$ cat config.mk
export PLATFORM = asap7
export DESIGN_NAME = i2c_route_ctrl_flat
export DESIGN_NICKNAME = d
export VERILOG_FILES = /design/src/rtl/i2c_ext_pkg.sv /design/src/rtl/i2c_route_ctrl_if.sv /design/src/rtl/i2c_cond_detect.sv /design/src/rtl/i2c_route_ctrl.sv /design/src/flat_wrapper.sv
export SDC_FILE = /design/constraint.sdc
export NUM_CORES = 1
export LEC_CHECK = 0
export ABC_AREA = 1
export BUFFER_PORTS_ARGS = -buffer_cell BUFx2_ASAP7_75t_R
export CAP_MARGIN = 20
export CORE_ASPECT_RATIO = 1.4
export CORE_MARGIN = 0.75
export CORE_UTILIZATION = 54
export CORNER = WC
export DETAILED_ROUTE_END_ITERATION = 10
export PLACE_DENSITY = 0.81
export SLEW_MARGIN = 20
export SYNTH_ARGS = -nofsm -noshare
export SYNTH_HDL_FRONTEND = slang
export SYNTH_SLANG_ARGS = --single-unit
export TNS_END_PERCENT = 100
$ cat constraint.sdc
# times in ps, capacitances in fF
create_clock -name clk -period 340 [get_ports clk]
set_input_delay 34 -clock clk [delete_from_list [all_inputs] [get_ports clk]]
set_output_delay 34 -clock clk [all_outputs]
set_load 0.5 [all_outputs]
$ cat src/rtl/i2c_ext_pkg.sv
// Shared types and defaults for the I2C channel-routing controller and related bus stages.
// Holds the controller FSM state encoding plus default address and channel count.
package i2c_ext_pkg;

    localparam logic [6:0] CTRL_ADDR_DEF = 7'h70;
    localparam int         NUM_CH_DEF    = 8;

    typedef enum logic [2:0] {
        ST_IDLE,
        ST_ADDR,
        ST_ADDR_ACK,
        ST_WDATA,
        ST_WDATA_ACK,
        ST_RDATA,
        ST_RDATA_ACK,
        ST_IGNORE
    } state_t;

endpackage

$ cat src/rtl/i2c_route_ctrl_if.sv
// Upstream I2C pins plus the channel-select outputs of the routing controller.
// The slave modport is the controller's view; the master modport is the bus/fan-out side.
interface i2c_route_ctrl_if
    import i2c_ext_pkg::*;
#(
    parameter int NUM_CH = NUM_CH_DEF
);
    logic              scl_in;
    logic              sda_in;
    logic              sda_oe;
    logic [NUM_CH-1:0] chan_sel;
    logic              sel_valid;
    logic              busy;

    modport master (
        output scl_in, sda_in,
        input  sda_oe, chan_sel, sel_valid, busy
    );

    modport slave (
        input  scl_in, sda_in,
        output sda_oe, chan_sel, sel_valid, busy
    );
endinterface

$ cat src/rtl/i2c_cond_detect.sv
// Synchronizes SCL/SDA and flags SCL edges and START/STOP; all flags are registered, 3 clk after the pin edge.
// Pure observer of the bus: no backpressure, every flag is a single-cycle pulse.
module i2c_cond_detect (
    input  logic clk,
    input  logic rst,
    input  logic i_scl,
    input  logic i_sda,
    output logic o_sda,
    output logic o_scl_rise,
    output logic o_scl_fall,
    output logic o_start,
    output logic o_stop
);
    // [0],[1] form the synchronizer; [2] is the edge-detect history stage
    logic [2:0] r_scl_sync;
    logic [2:0] r_sda_sync;
    logic       r_scl_rise;
    logic       r_scl_fall;
    logic       r_start;
    logic       r_stop;

    logic w_scl_hi;
    assign w_scl_hi = r_scl_sync[1] & r_scl_sync[2];

    always_ff @(posedge clk or posedge rst) begin
        if (rst) begin
            r_scl_sync <= 3'b111;
            r_sda_sync <= 3'b111;
            r_scl_rise <= 1'b0;
            r_scl_fall <= 1'b0;
            r_start    <= 1'b0;
            r_stop     <= 1'b0;
        end else begin
            r_scl_sync <= {r_scl_sync[1:0], i_scl};
            r_sda_sync <= {r_sda_sync[1:0], i_sda};
            r_scl_rise <= r_scl_sync[1] & ~r_scl_sync[2];
            r_scl_fall <= ~r_scl_sync[1] & r_scl_sync[2];
            r_start    <= w_scl_hi & ~r_sda_sync[1] & r_sda_sync[2];
            r_stop     <= w_scl_hi & r_sda_sync[1] & ~r_sda_sync[2];
        end
    end

    assign o_sda      = r_sda_sync[2];
    assign o_scl_rise = r_scl_rise;
    assign o_scl_fall = r_scl_fall;
    assign o_start    = r_start;
    assign o_stop     = r_stop;
endmodule

$ cat src/rtl/i2c_route_ctrl.sv
// I2C slave that latches a written byte as the downstream channel mask; mask applies 1 clk after STOP/Sr.
// No backpressure (I2C ACK only). Define I2C_ROUTE_READBACK_EN to allow reading chan_sel back.
module i2c_route_ctrl
    import i2c_ext_pkg::*;
#(
    parameter logic [6:0] CTRL_ADDR = CTRL_ADDR_DEF,
    parameter int         NUM_CH    = NUM_CH_DEF
)(
    input  logic            clk,
    input  logic            rst,
    i2c_route_ctrl_if.slave bus
);
    logic w_sda, w_rise, w_fall, w_start, w_stop;

    i2c_cond_detect u_cond (
        .clk        (clk),
        .rst        (rst),
        .i_scl      (bus.scl_in),
        .i_sda      (bus.sda_in),
        .o_sda      (w_sda),
        .o_scl_rise (w_rise),
        .o_scl_fall (w_fall),
        .o_start    (w_start),
        .o_stop     (w_stop)
    );

    state_t            r_state, w_state_nxt;
    logic [2:0]        r_cnt, w_cnt_nxt;
    logic [7:0]        r_shift, w_shift_nxt;
    logic              r_byte_done, w_byte_done_nxt;
    logic              r_oe, w_oe_nxt;
    logic [NUM_CH-1:0] r_stage, w_stage_nxt;
    logic              r_data_done, w_data_done_nxt;
    logic [NUM_CH-1:0] r_chan_sel, w_chan_sel_nxt;
    logic              r_sel_valid, w_sel_valid_nxt;
    logic              r_busy, w_busy_nxt;
    logic              w_addr_ok;

`ifdef I2C_ROUTE_READBACK_EN
    logic       r_rw, w_rw_nxt;
    logic [7:0] r_tx, w_tx_nxt;
    logic [7:0] w_tx_load;
    assign w_tx_load = 8'(r_chan_sel);
    assign w_addr_ok = (r_shift[7:1] == CTRL_ADDR);
`else
    assign w_addr_ok = (r_shift[7:1] == CTRL_ADDR) && !r_shift[0];
`endif

    always_ff @(posedge clk or posedge rst) begin
        if (rst) begin
            r_state     <= ST_IDLE;
            r_cnt       <= '0;
            r_shift     <= '0;
            r_byte_done <= 1'b0;
            r_oe        <= 1'b0;
            r_stage     <= '0;
            r_data_done <= 1'b0;
            r_chan_sel  <= '0;
            r_sel_valid <= 1'b0;
            r_busy      <= 1'b0;
`ifdef I2C_ROUTE_READBACK_EN
            r_rw        <= 1'b0;
            r_tx        <= '0;
`endif
        end else begin
            r_state     <= w_state_nxt;
            r_cnt       <= w_cnt_nxt;
            r_shift     <= w_shift_nxt;
            r_byte_done <= w_byte_done_nxt;
            r_oe        <= w_oe_nxt;
            r_stage     <= w_stage_nxt;
            r_data_done <= w_data_done_nxt;
            r_chan_sel  <= w_chan_sel_nxt;
            r_sel_valid <= w_sel_valid_nxt;
            r_busy      <= w_busy_nxt;
`ifdef I2C_ROUTE_READBACK_EN
            r_rw        <= w_rw_nxt;
            r_tx        <= w_tx_nxt;
`endif
        end
    end

    always_comb begin
        w_state_nxt     = r_state;
        w_cnt_nxt       = r_cnt;
        w_shift_nxt     = r_shift;
        w_byte_done_nxt = r_byte_done;
        w_oe_nxt        = r_oe;
        w_stage_nxt     = r_stage;
        w_data_done_nxt = r_data_done;
        w_chan_sel_nxt  = r_chan_sel;
        w_sel_valid_nxt = 1'b0;
        w_busy_nxt      = r_busy;
`ifdef I2C_ROUTE_READBACK_EN
        w_rw_nxt        = r_rw;
        w_tx_nxt        = r_tx;
`endif
        if (w_start || w_stop) begin
            // Commit only whole bytes; a partial byte never reached r_stage
            if (r_data_done) begin
                w_chan_sel_nxt  = r_stage;
                w_sel_valid_nxt = 1'b1;
            end
            w_data_done_nxt = 1'b0;
            w_cnt_nxt       = '0;
            w_byte_done_nxt = 1'b0;
            w_oe_nxt        = 1'b0;
            w_state_nxt     = w_start ? ST_ADDR : ST_IDLE;
            w_busy_nxt      = w_start;
        end else begin
            case (r_state)
                ST_ADDR, ST_WDATA: begin
                    if (w_rise) begin
                        w_shift_nxt     = {r_shift[6:0], w_sda};
                        w_cnt_nxt       = r_cnt + 3'd1;
                        w_byte_done_nxt = (r_cnt == 3'd7);
                    end else if (w_fall && r_byte_done) begin
                        w_byte_done_nxt = 1'b0;
                        if (r_state == ST_WDATA) begin
                            w_state_nxt     = ST_WDATA_ACK;
                            w_oe_nxt        = 1'b1;
                            w_stage_nxt     = NUM_CH'(r_shift);
                            w_data_done_nxt = 1'b1;
                        end else if (w_addr_ok) begin
                            w_state_nxt = ST_ADDR_ACK;
                            w_oe_nxt    = 1'b1;
`ifdef I2C_ROUTE_READBACK_EN
                            w_rw_nxt    = r_shift[0];
`endif
                        end else begin
                            w_state_nxt = ST_IGNORE;
                        end
                    end
                end
                ST_ADDR_ACK: begin
                    if (w_fall) begin
                        w_oe_nxt    = 1'b0;
                        w_state_nxt = ST_WDATA;
`ifdef I2C_ROUTE_READBACK_EN
                        if (r_rw) begin
                            w_state_nxt = ST_RDATA;
                            w_tx_nxt    = w_tx_load;
                            w_oe_nxt    = ~w_tx_load[7];
                        end
`endif
                    end
                end
                ST_WDATA_ACK: begin
                    if (w_fall) begin
                        w_oe_nxt    = 1'b0;
                        w_state_nxt = ST_WDATA;
                    end
                end
`ifdef I2C_ROUTE_READBACK_EN
                ST_RDATA: begin
                    if (w_rise) begin
                        w_cnt_nxt       = r_cnt + 3'd1;
                        w_byte_done_nxt = (r_cnt == 3'd7);
                    end else if (w_fall) begin
                        if (r_byte_done) begin
                            w_byte_done_nxt = 1'b0;
                            w_oe_nxt        = 1'b0;
                            w_state_nxt     = ST_RDATA_ACK;
                        end else begin
                            // counter already points at the next bit, MSB first
                            w_oe_nxt = ~r_tx[~r_cnt];
                        end
                    end
                end
                ST_RDATA_ACK: begin
                    if (w_rise) begin
                        w_shift_nxt = {r_shift[6:0], w_sda};
                    end else if (w_fall) begin
                        if (!r_shift[0]) begin
                            w_state_nxt = ST_RDATA;
                            w_oe_nxt    = ~r_tx[7];
                        end else begin
                            w_state_nxt = ST_IGNORE;
                        end
                    end
                end
`endif
                ST_IDLE, ST_IGNORE: begin
                    w_state_nxt = r_state;
                end
                default: begin
                    w_state_nxt = ST_IDLE;
                end
            endcase
        end
    end

    assign bus.sda_oe    = r_oe;
    assign bus.chan_sel  = r_chan_sel;
    assign bus.sel_valid = r_sel_valid;
    assign bus.busy      = r_busy;
endmodule

$ cat src/flat_wrapper.sv
// flat-port wrapper written by rule: the top's interface ports become plain ports
module i2c_route_ctrl_flat import i2c_ext_pkg::*;
#(
    parameter logic [6:0] CTRL_ADDR = CTRL_ADDR_DEF,
    parameter int         NUM_CH    = NUM_CH_DEF
)
  (clk, rst, bus_scl_in, bus_sda_in, bus_sda_oe, bus_chan_sel, bus_sel_valid, bus_busy);
  i2c_route_ctrl_if #(.NUM_CH(NUM_CH)) bus_i ();
  input  logic clk;
  input  logic rst;
  input wire logic [$bits(bus_i.scl_in)-1:0] bus_scl_in;
  input wire logic [$bits(bus_i.sda_in)-1:0] bus_sda_in;
  output wire logic [$bits(bus_i.sda_oe)-1:0] bus_sda_oe;
  output wire logic [$bits(bus_i.chan_sel)-1:0] bus_chan_sel;
  output wire logic [$bits(bus_i.sel_valid)-1:0] bus_sel_valid;
  output wire logic [$bits(bus_i.busy)-1:0] bus_busy;
  assign bus_i.scl_in = bus_scl_in;
  assign bus_i.sda_in = bus_sda_in;
  assign bus_sda_oe = bus_i.sda_oe;
  assign bus_chan_sel = bus_i.chan_sel;
  assign bus_sel_valid = bus_i.sel_valid;
  assign bus_busy = bus_i.busy;
  i2c_route_ctrl #(.CTRL_ADDR(CTRL_ADDR), .NUM_CH(NUM_CH)) u_core (.clk(clk), .rst(rst), .bus(bus_i));
endmodule
==> Word level (Yosys, flattened, before mapping) <==
Cells that the tools add are included.
{ "totals": {"elab_cells": 94, "out_inout_bits": 11, "input_bits": 4, "register_bits": 45} }
{ "op_classes": {"add_sub_neg": 1, "bitwise": 13, "mux": 29, "eq_ne": 13, "reduce_logical": 22} }
{ "ops": {"columns": ["cell", "n"], "rows": [
  ["2-to-1 mux 3 bit", 9],
  ["2-to-1 mux 1 bit", 18],
  ["AND reduction 5 bit", 2],
  ["== test 3 bit (second input constant)", 3],
  ["case mux 3 bit (3 select lines)", 1],
  ["AND reduction 4 bit", 2],
  ["nonzero test 2 bit", 4],
  ["bitwise AND 1 bit", 7],
  ["== test 7 bit (second input constant)", 1],
  ["== test 3 x 2 -> 1 bit (second input constant)", 2],
  ["!= test 3 x 1 -> 1 bit (second input constant)", 2],
  ["NOT 1 bit", 6],
  ["AND reduction 2 bit", 3],
  ["nonzero test 3 bit", 2],
  ["OR reduction 2 bit", 3],
  ["!= test 2 x 1 -> 1 bit (second input constant)", 2],
  ["!= test 4 x 1 -> 1 bit (second input constant)", 1],
  ["adder 3 x 1 -> 3 bit (second input constant)", 1],
  ["== test 3 x 1 -> 1 bit (second input constant)", 1],
  ["logical NOT 3 bit", 1],
  ["!= test 3 x 2 -> 1 bit (second input constant)", 1],
  ["AND reduction 3 bit", 1],
  ["logical AND 1 bit", 2],
  ["case mux 1 bit (2 select lines)", 1],
  ["2 further kinds", 2]
]} }

==> Depth between registers and ports, before layout <==
{ "depth": {"word_depth": 8, "depth_mapped": 8, "ltp_nobuf": 8} }

==> By module <==
From an unflattened synthesis, not the netlist that was laid out.
{ "unflattened": {"cells_unflattened": 216, "area_unflattened_um2": 31.741} }
{ "modules_own_cells": {"columns": ["module", "seq_area_each_um2", "cells_each", "instances", "area_per_inst_um2"], "rows": [
  ["i2c_route_ctrl", 13.268, 187, 1, 26.681],
  ["i2c_cond_detect", 3.791, 29, 1, 5.059]
]} }

==> Worst setup path after synthesis <==
OpenSTA, ideal clock, no wires.
{ "synth_path": {"kind": "reg-to-reg", "start": "register u_core.r_state[2]", "end": "register u_core.r_state[0]", "setup_ps": 37.9, "t_arrival_ps": 336.7, "stages_incl_launch_ff": 8, "n_path_buf": 0, "setup_slack_ps": -34.6, "synth_period_minus_slack_ps": 374.6, "required_time_ps": 302.1, "cell_sequence": "DFFASRHQNx1 -> INVx1 -> NAND2x1 -> NAND2x1 -> NOR2x1 -> NOR2x1 -> NAND2x1 -> OAI21x1"} }
{ "synth_via": {"elab_chain_len": 6, "word_cells_on_any_way": 19, "cone_classes": "eq/ne (9); mux (5); reduce/logical (5)"} }
{ "synth_lines": {"columns": ["item", "line_no", "source"], "rows": [
  ["start: declaration", "i2c_route_ctrl.sv:27", "state_t r_state, w_state_nxt;"],
  ["start signal: assignment", "i2c_route_ctrl.sv:66", "r_state <= w_state_nxt;"],
  ["== test 3 x 2 -> 1 bit", "i2c_route_ctrl.sv:111, i2c_route_ctrl.sv:119", null],
  ["2-to-1 mux 3 bit", "i2c_route_ctrl.sv:119", "if (r_state == ST_WDATA) begin"],
  ["2-to-1 mux 3 bit", "i2c_route_ctrl.sv:117", "end else if (w_fall && r_byte_done) begin"],
  ["2-to-1 mux 3 bit", "i2c_route_ctrl.sv:113", "if (w_rise) begin"],
  ["case mux 3 bit (3 select lines)", "i2c_route_ctrl.sv:111", "case (r_state)"],
  ["2-to-1 mux 3 bit", "i2c_route_ctrl.sv:98", "if (w_start || w_stop) begin"]
]} }
Parallel ways exist; a longest one is shown, timed or not. The select of a mux whose other input is x is not followed.
A chain may end at the register's enable or synchronous reset.

==> Worst setup path after layout <==
{ "layout_path": {"start": "register u_core.r_state[2]", "end": "register u_core.r_oe (netlist: u_core.bus.sda_oe)"} }
{ "layout_via": {"elab_chain_len": 6, "word_cells_on_any_way": 17, "cone_classes": "eq/ne (8); mux (5); reduce/logical (4)"} }
{ "layout_lines": {"columns": ["item", "line_no", "source"], "rows": [
  ["== test 3 x 2 -> 1 bit", "i2c_route_ctrl.sv:111, i2c_route_ctrl.sv:119", null],
  ["2-to-1 mux 1 bit", "i2c_route_ctrl.sv:119", null],
  ["2-to-1 mux 1 bit", "i2c_route_ctrl.sv:117", null],
  ["2-to-1 mux 1 bit", "i2c_route_ctrl.sv:113", null],
  ["case mux 1 bit (2 select lines)", "i2c_route_ctrl.sv:111", null],
  ["2-to-1 mux 1 bit", "i2c_route_ctrl.sv:98", null],
  ["end signal: assignment", "i2c_route_ctrl.sv:70", "r_oe <= w_oe_nxt;"],
  ["end: declaration", "i2c_route_ctrl.sv:31", "logic r_oe, w_oe_nxt;"]
]} }
Parallel ways exist; a longest one is shown, timed or not. The select of a mux whose other input is x is not followed.

==> impl_metrics.ini <==
[timing]
final.period_utilization = 1.08
max-slew-margin-rel = 0.500
drv_slew = 0
fin_skew_ps = 12.6
setup_violations = 22
rsz0062_at_grt = yes
fmax_mhz = 2720
fin_crit_ps = 368
finalHoldViolCount = 0
tns_ps = -432
holdWs_ps = 14.3
timing.final.ws_setup_ps = -27.8
tightestPinTransition_ps = 160

[grt]
grt_pass1_wl_um = 877
grt_max_degree = 25
grt_pass1_vias = 1998
overflow = 0
grt_usage = 0.0848

[detailed_routing]
num_vias = 2033
drt_iter0_drc = 12
finalWirelength_um = 520
viasPerCell = 5.38
dr.pass1.iters = 2
drt.antenna.violating_nets = 0
drc = 0
wl_per_cell_um = 1.38

[power_and_ir_drop]
switching_share = 0.434
power.switching_mw = 0.145
p_leak_nw = 409
power_density_nw_per_um2 = 8340
p_int_mw = 0.189
pwr-share-comb = 0.480
power.share.clock = 0.182
seq_power_share = 0.338
vdd_ir_drop_max_v = 0.00269

[yosys]
synth_comb_area_leader = simple AND/OR/NAND/NOR gates
synth.distinct_cells = 28
synthAdderAreaFrac = 0
synth_seq_cells = 45
synth_compound_area_frac = 0.161
yosys.area_share.simple = 0.198
avgSynthCellArea_um2 = 0.150
ys_seq_area_frac = 0.547
postSynthCellCount = 208
yosys_warnings = 1
synth_xor_area_frac = 0.0103
synthesis.area_um2 = 31.2

[setup_path]
cpPeakStageDelay_ps = 132
crit_type = register to register
cp_num_buf_inv = 2
slowest_stage = DFFASRHQNx1
path_cells = NAND2x2, INVx3, NAND2x2, BUFx3, OAI22x1, OAI21x1, NAND2x1
cp-start-kind = register
rrSetupSlack_ps = -28
cpMostUsedCell = NAND2x2
path_delay_family = flip-flops
crit_fanout = 4
arrival_ps = 427
cp.required_ps = 399
endpoint_kind = register

[floorplan]
core_area_um2 = 56.8
io_pins = 15
die_w_um = 7.92
dieArea_um2 = 83.0
rows = 33
die_h_um = 10.5
initial_utilization = 0.549

[layout]
layout_commonest_cell = BUFx2
diodes = 0
layout.nets = 315
drive_above_1_share = 0.301
final_cell_mix = BUFx2 (51), DFFASRHQNx1 (45), TIEHIx1 (45)
area_delta_synth_final_pct = 28.8
fin_util = 0.707
fin_cells = 378

[clock_tree]
clock-sinks = 45
clk_path_buf_depth = 2
cts_made_buffers = 5
clock_latency_ps = 90
path_clk_slew_ps = 69
htree_levels = 2
tritoncts = built
cts_root_buffer = BUFx2

[run]
maxCapViolCount = 0

[min_path]
hp-class = input pin to register

[placement]
dpl.hpwl_um = 356
portBuffers = 14
gp_congestion = 0.498
place_inst = 352

[status]
outcome = finished with violations
violations = negative setup slack
-- worst reg2reg max path: cells and delay by family (launching register included) --
family | cells | stage delay (ps)
compound gates | 2 | 71
buf+inv | 2 | 58
flops | 1 | 132
simple gates | 3 | 80
-- final cells by class --
cell class | count | area, um^2
fillers | 279 | 16.7
multi-input cells | 118 | 12.1
clock inverters | 3 | 0.321
repair buffers | 55 | 4.46
inverters | 41 | 1.94
flip-flops and latches | 45 | 17.1
well taps | 66 | 1.92
clock buffers | 5 | 0.365
tie cells | 45 | 1.97
-- registers in the layout (all words and copies together) (netlist names) --
| register | count |
|---|---|
| u_core.r_data_done | 1 |
| u_core.r_byte_done | 1 |
| u_core.bus.sda_oe | 1 |
| u_core.bus.busy | 1 |
| u_core.r_stage | 8 |
| u_core.r_shift | 8 |
| u_core.r_state | 3 |
| u_core.u_cond.r_sda_sync | 3 |
| u_core.bus.chan_sel | 8 |
| u_core.u_cond.o_scl_fall | 1 |
| u_core.u_cond.o_stop | 1 |
| u_core.u_cond.o_scl_rise | 1 |
| u_core.u_cond.r_scl_sync | 3 |
| u_core.r_cnt | 3 |
| u_core.u_cond.o_start | 1 |
| u_core.bus.sel_valid | 1 |
-- power groups by stage --
stage	combinational [mW]	sequential, mW	clock (mW)
floorplan	0.110	0.118	0
global placement	0.148	0.115	0
detailed placement	0.150	0.116	0
CTS	0.158	0.113	0.0615
global route	0.169	0.114	0.0660
finish	0.160	0.113	0.0610
-- logic make-up after synthesis --
logic type / count (synthesis)
flip-flops: 45
AND/OR/NAND/NOR: 65
AO/OA/AOI/OAI: 49
buffers and inverters: 46
XOR/XNOR: 2
other: 1
-- stage by stage --
stage | worst slack (ps) | power [mW] | area, um^2
4_1_cts | -24.9 | 0.332 | 39.6
3_5_place_dp | -16.3 | 0.266 | 37.6
5_1_grt | -39.0 | 0.349 | 40.1
3_3_place_gp | -11.2 | 0.263 | 37.6
2_1_floorplan | -17.1 | 0.228 | 33.3
6_report | -27.8 | 0.335 | 40.1
-- cells in the mapped netlist --
| master | instances | area [um^2] |
|---|---|---|
| DFFASRHQNx1 | 45 | 17.1 |
| AO21x1 | 22 | 1.92 |
| AOI21x1 | 5 | 0.583 |
| AND3x1 | 4 | 0.350 |
| XOR2x2 | 2 | 0.321 |
| AND2x2 | 2 | 0.175 |
| AO22x2 | 1 | 0.146 |
| AND2x6 | 1 | 0.175 |
| AO21x2 | 1 | 0.102 |
| AND4x2 | 1 | 0.117 |
| BUFx12f | 1 | 0.262 |
| NOR2x2 | 2 | 0.292 |
| NOR2x1 | 31 | 2.71 |
| OAI22x1 | 1 | 0.146 |
| TIEHIx1 | 1 | 0.0437 |
| OAI21x1 | 10 | 1.17 |
| AO32x1 | 1 | 0.117 |
| BUFx6f | 1 | 0.146 |
| INVx5 | 1 | 0.102 |
| BUFx2 | 1 | 0.0729 |
| OA21x2 | 8 | 0.816 |
| NAND2x2 | 2 | 0.292 |
| NAND3x1 | 2 | 0.321 |
| INVx3 | 1 | 0.0729 |
| BUFx3 | 2 | 0.175 |
| INVx1 | 38 | 1.66 |
| INVx2 | 1 | 0.0583 |
| NAND2x1 | 20 | 1.75 |
-- timing repair --
item,4_1_cts,5_1_grt
hold endpoints to repair,23,0
hold buffers,8,0
setup buffers,4,2
gates cloned,3,1
pin swaps,10,8
endpoints found under the setup margin,25,33
resized for setup,4,7
-- worst paths after layout --
check,to,cells past startpoint,startpoint
worst max-delay path,u_core.bus.sda_oe$_DFFE_PP0P_,7,u_core.r_state[2]$_DFFE_PP0P_
worst min-delay path,u_core.u_cond.r_sda_sync[0]$_DFF_PP1_,4,bus_sda_in
worst max register to register,u_core.bus.sda_oe$_DFFE_PP0P_,7,u_core.r_state[2]$_DFFE_PP0P_
worst min register to register,u_core.u_cond.r_scl_sync[1]$_DFF_PP1_,1,u_core.u_cond.r_scl_sync[0]$_DFF_PP1_
max in group asynchronous,u_core.r_shift[0]$_DFFE_PP0P_,5,rst
min in group asynchronous,u_core.bus.chan_sel[5]$_DFFE_PP0P_,4,rst
-- per-layer routing --
layer,vias to the layer above,global-route usage,wire length [um]
M6,0,0,0
M1,800,-,-
M3,83,0.191,303
M5,0,0.0259,10
M2,1136,0.173,171
M4,14,0.0210,34
M7,-,0,0
No activity file was read; power rests on OpenSTA's default activity.
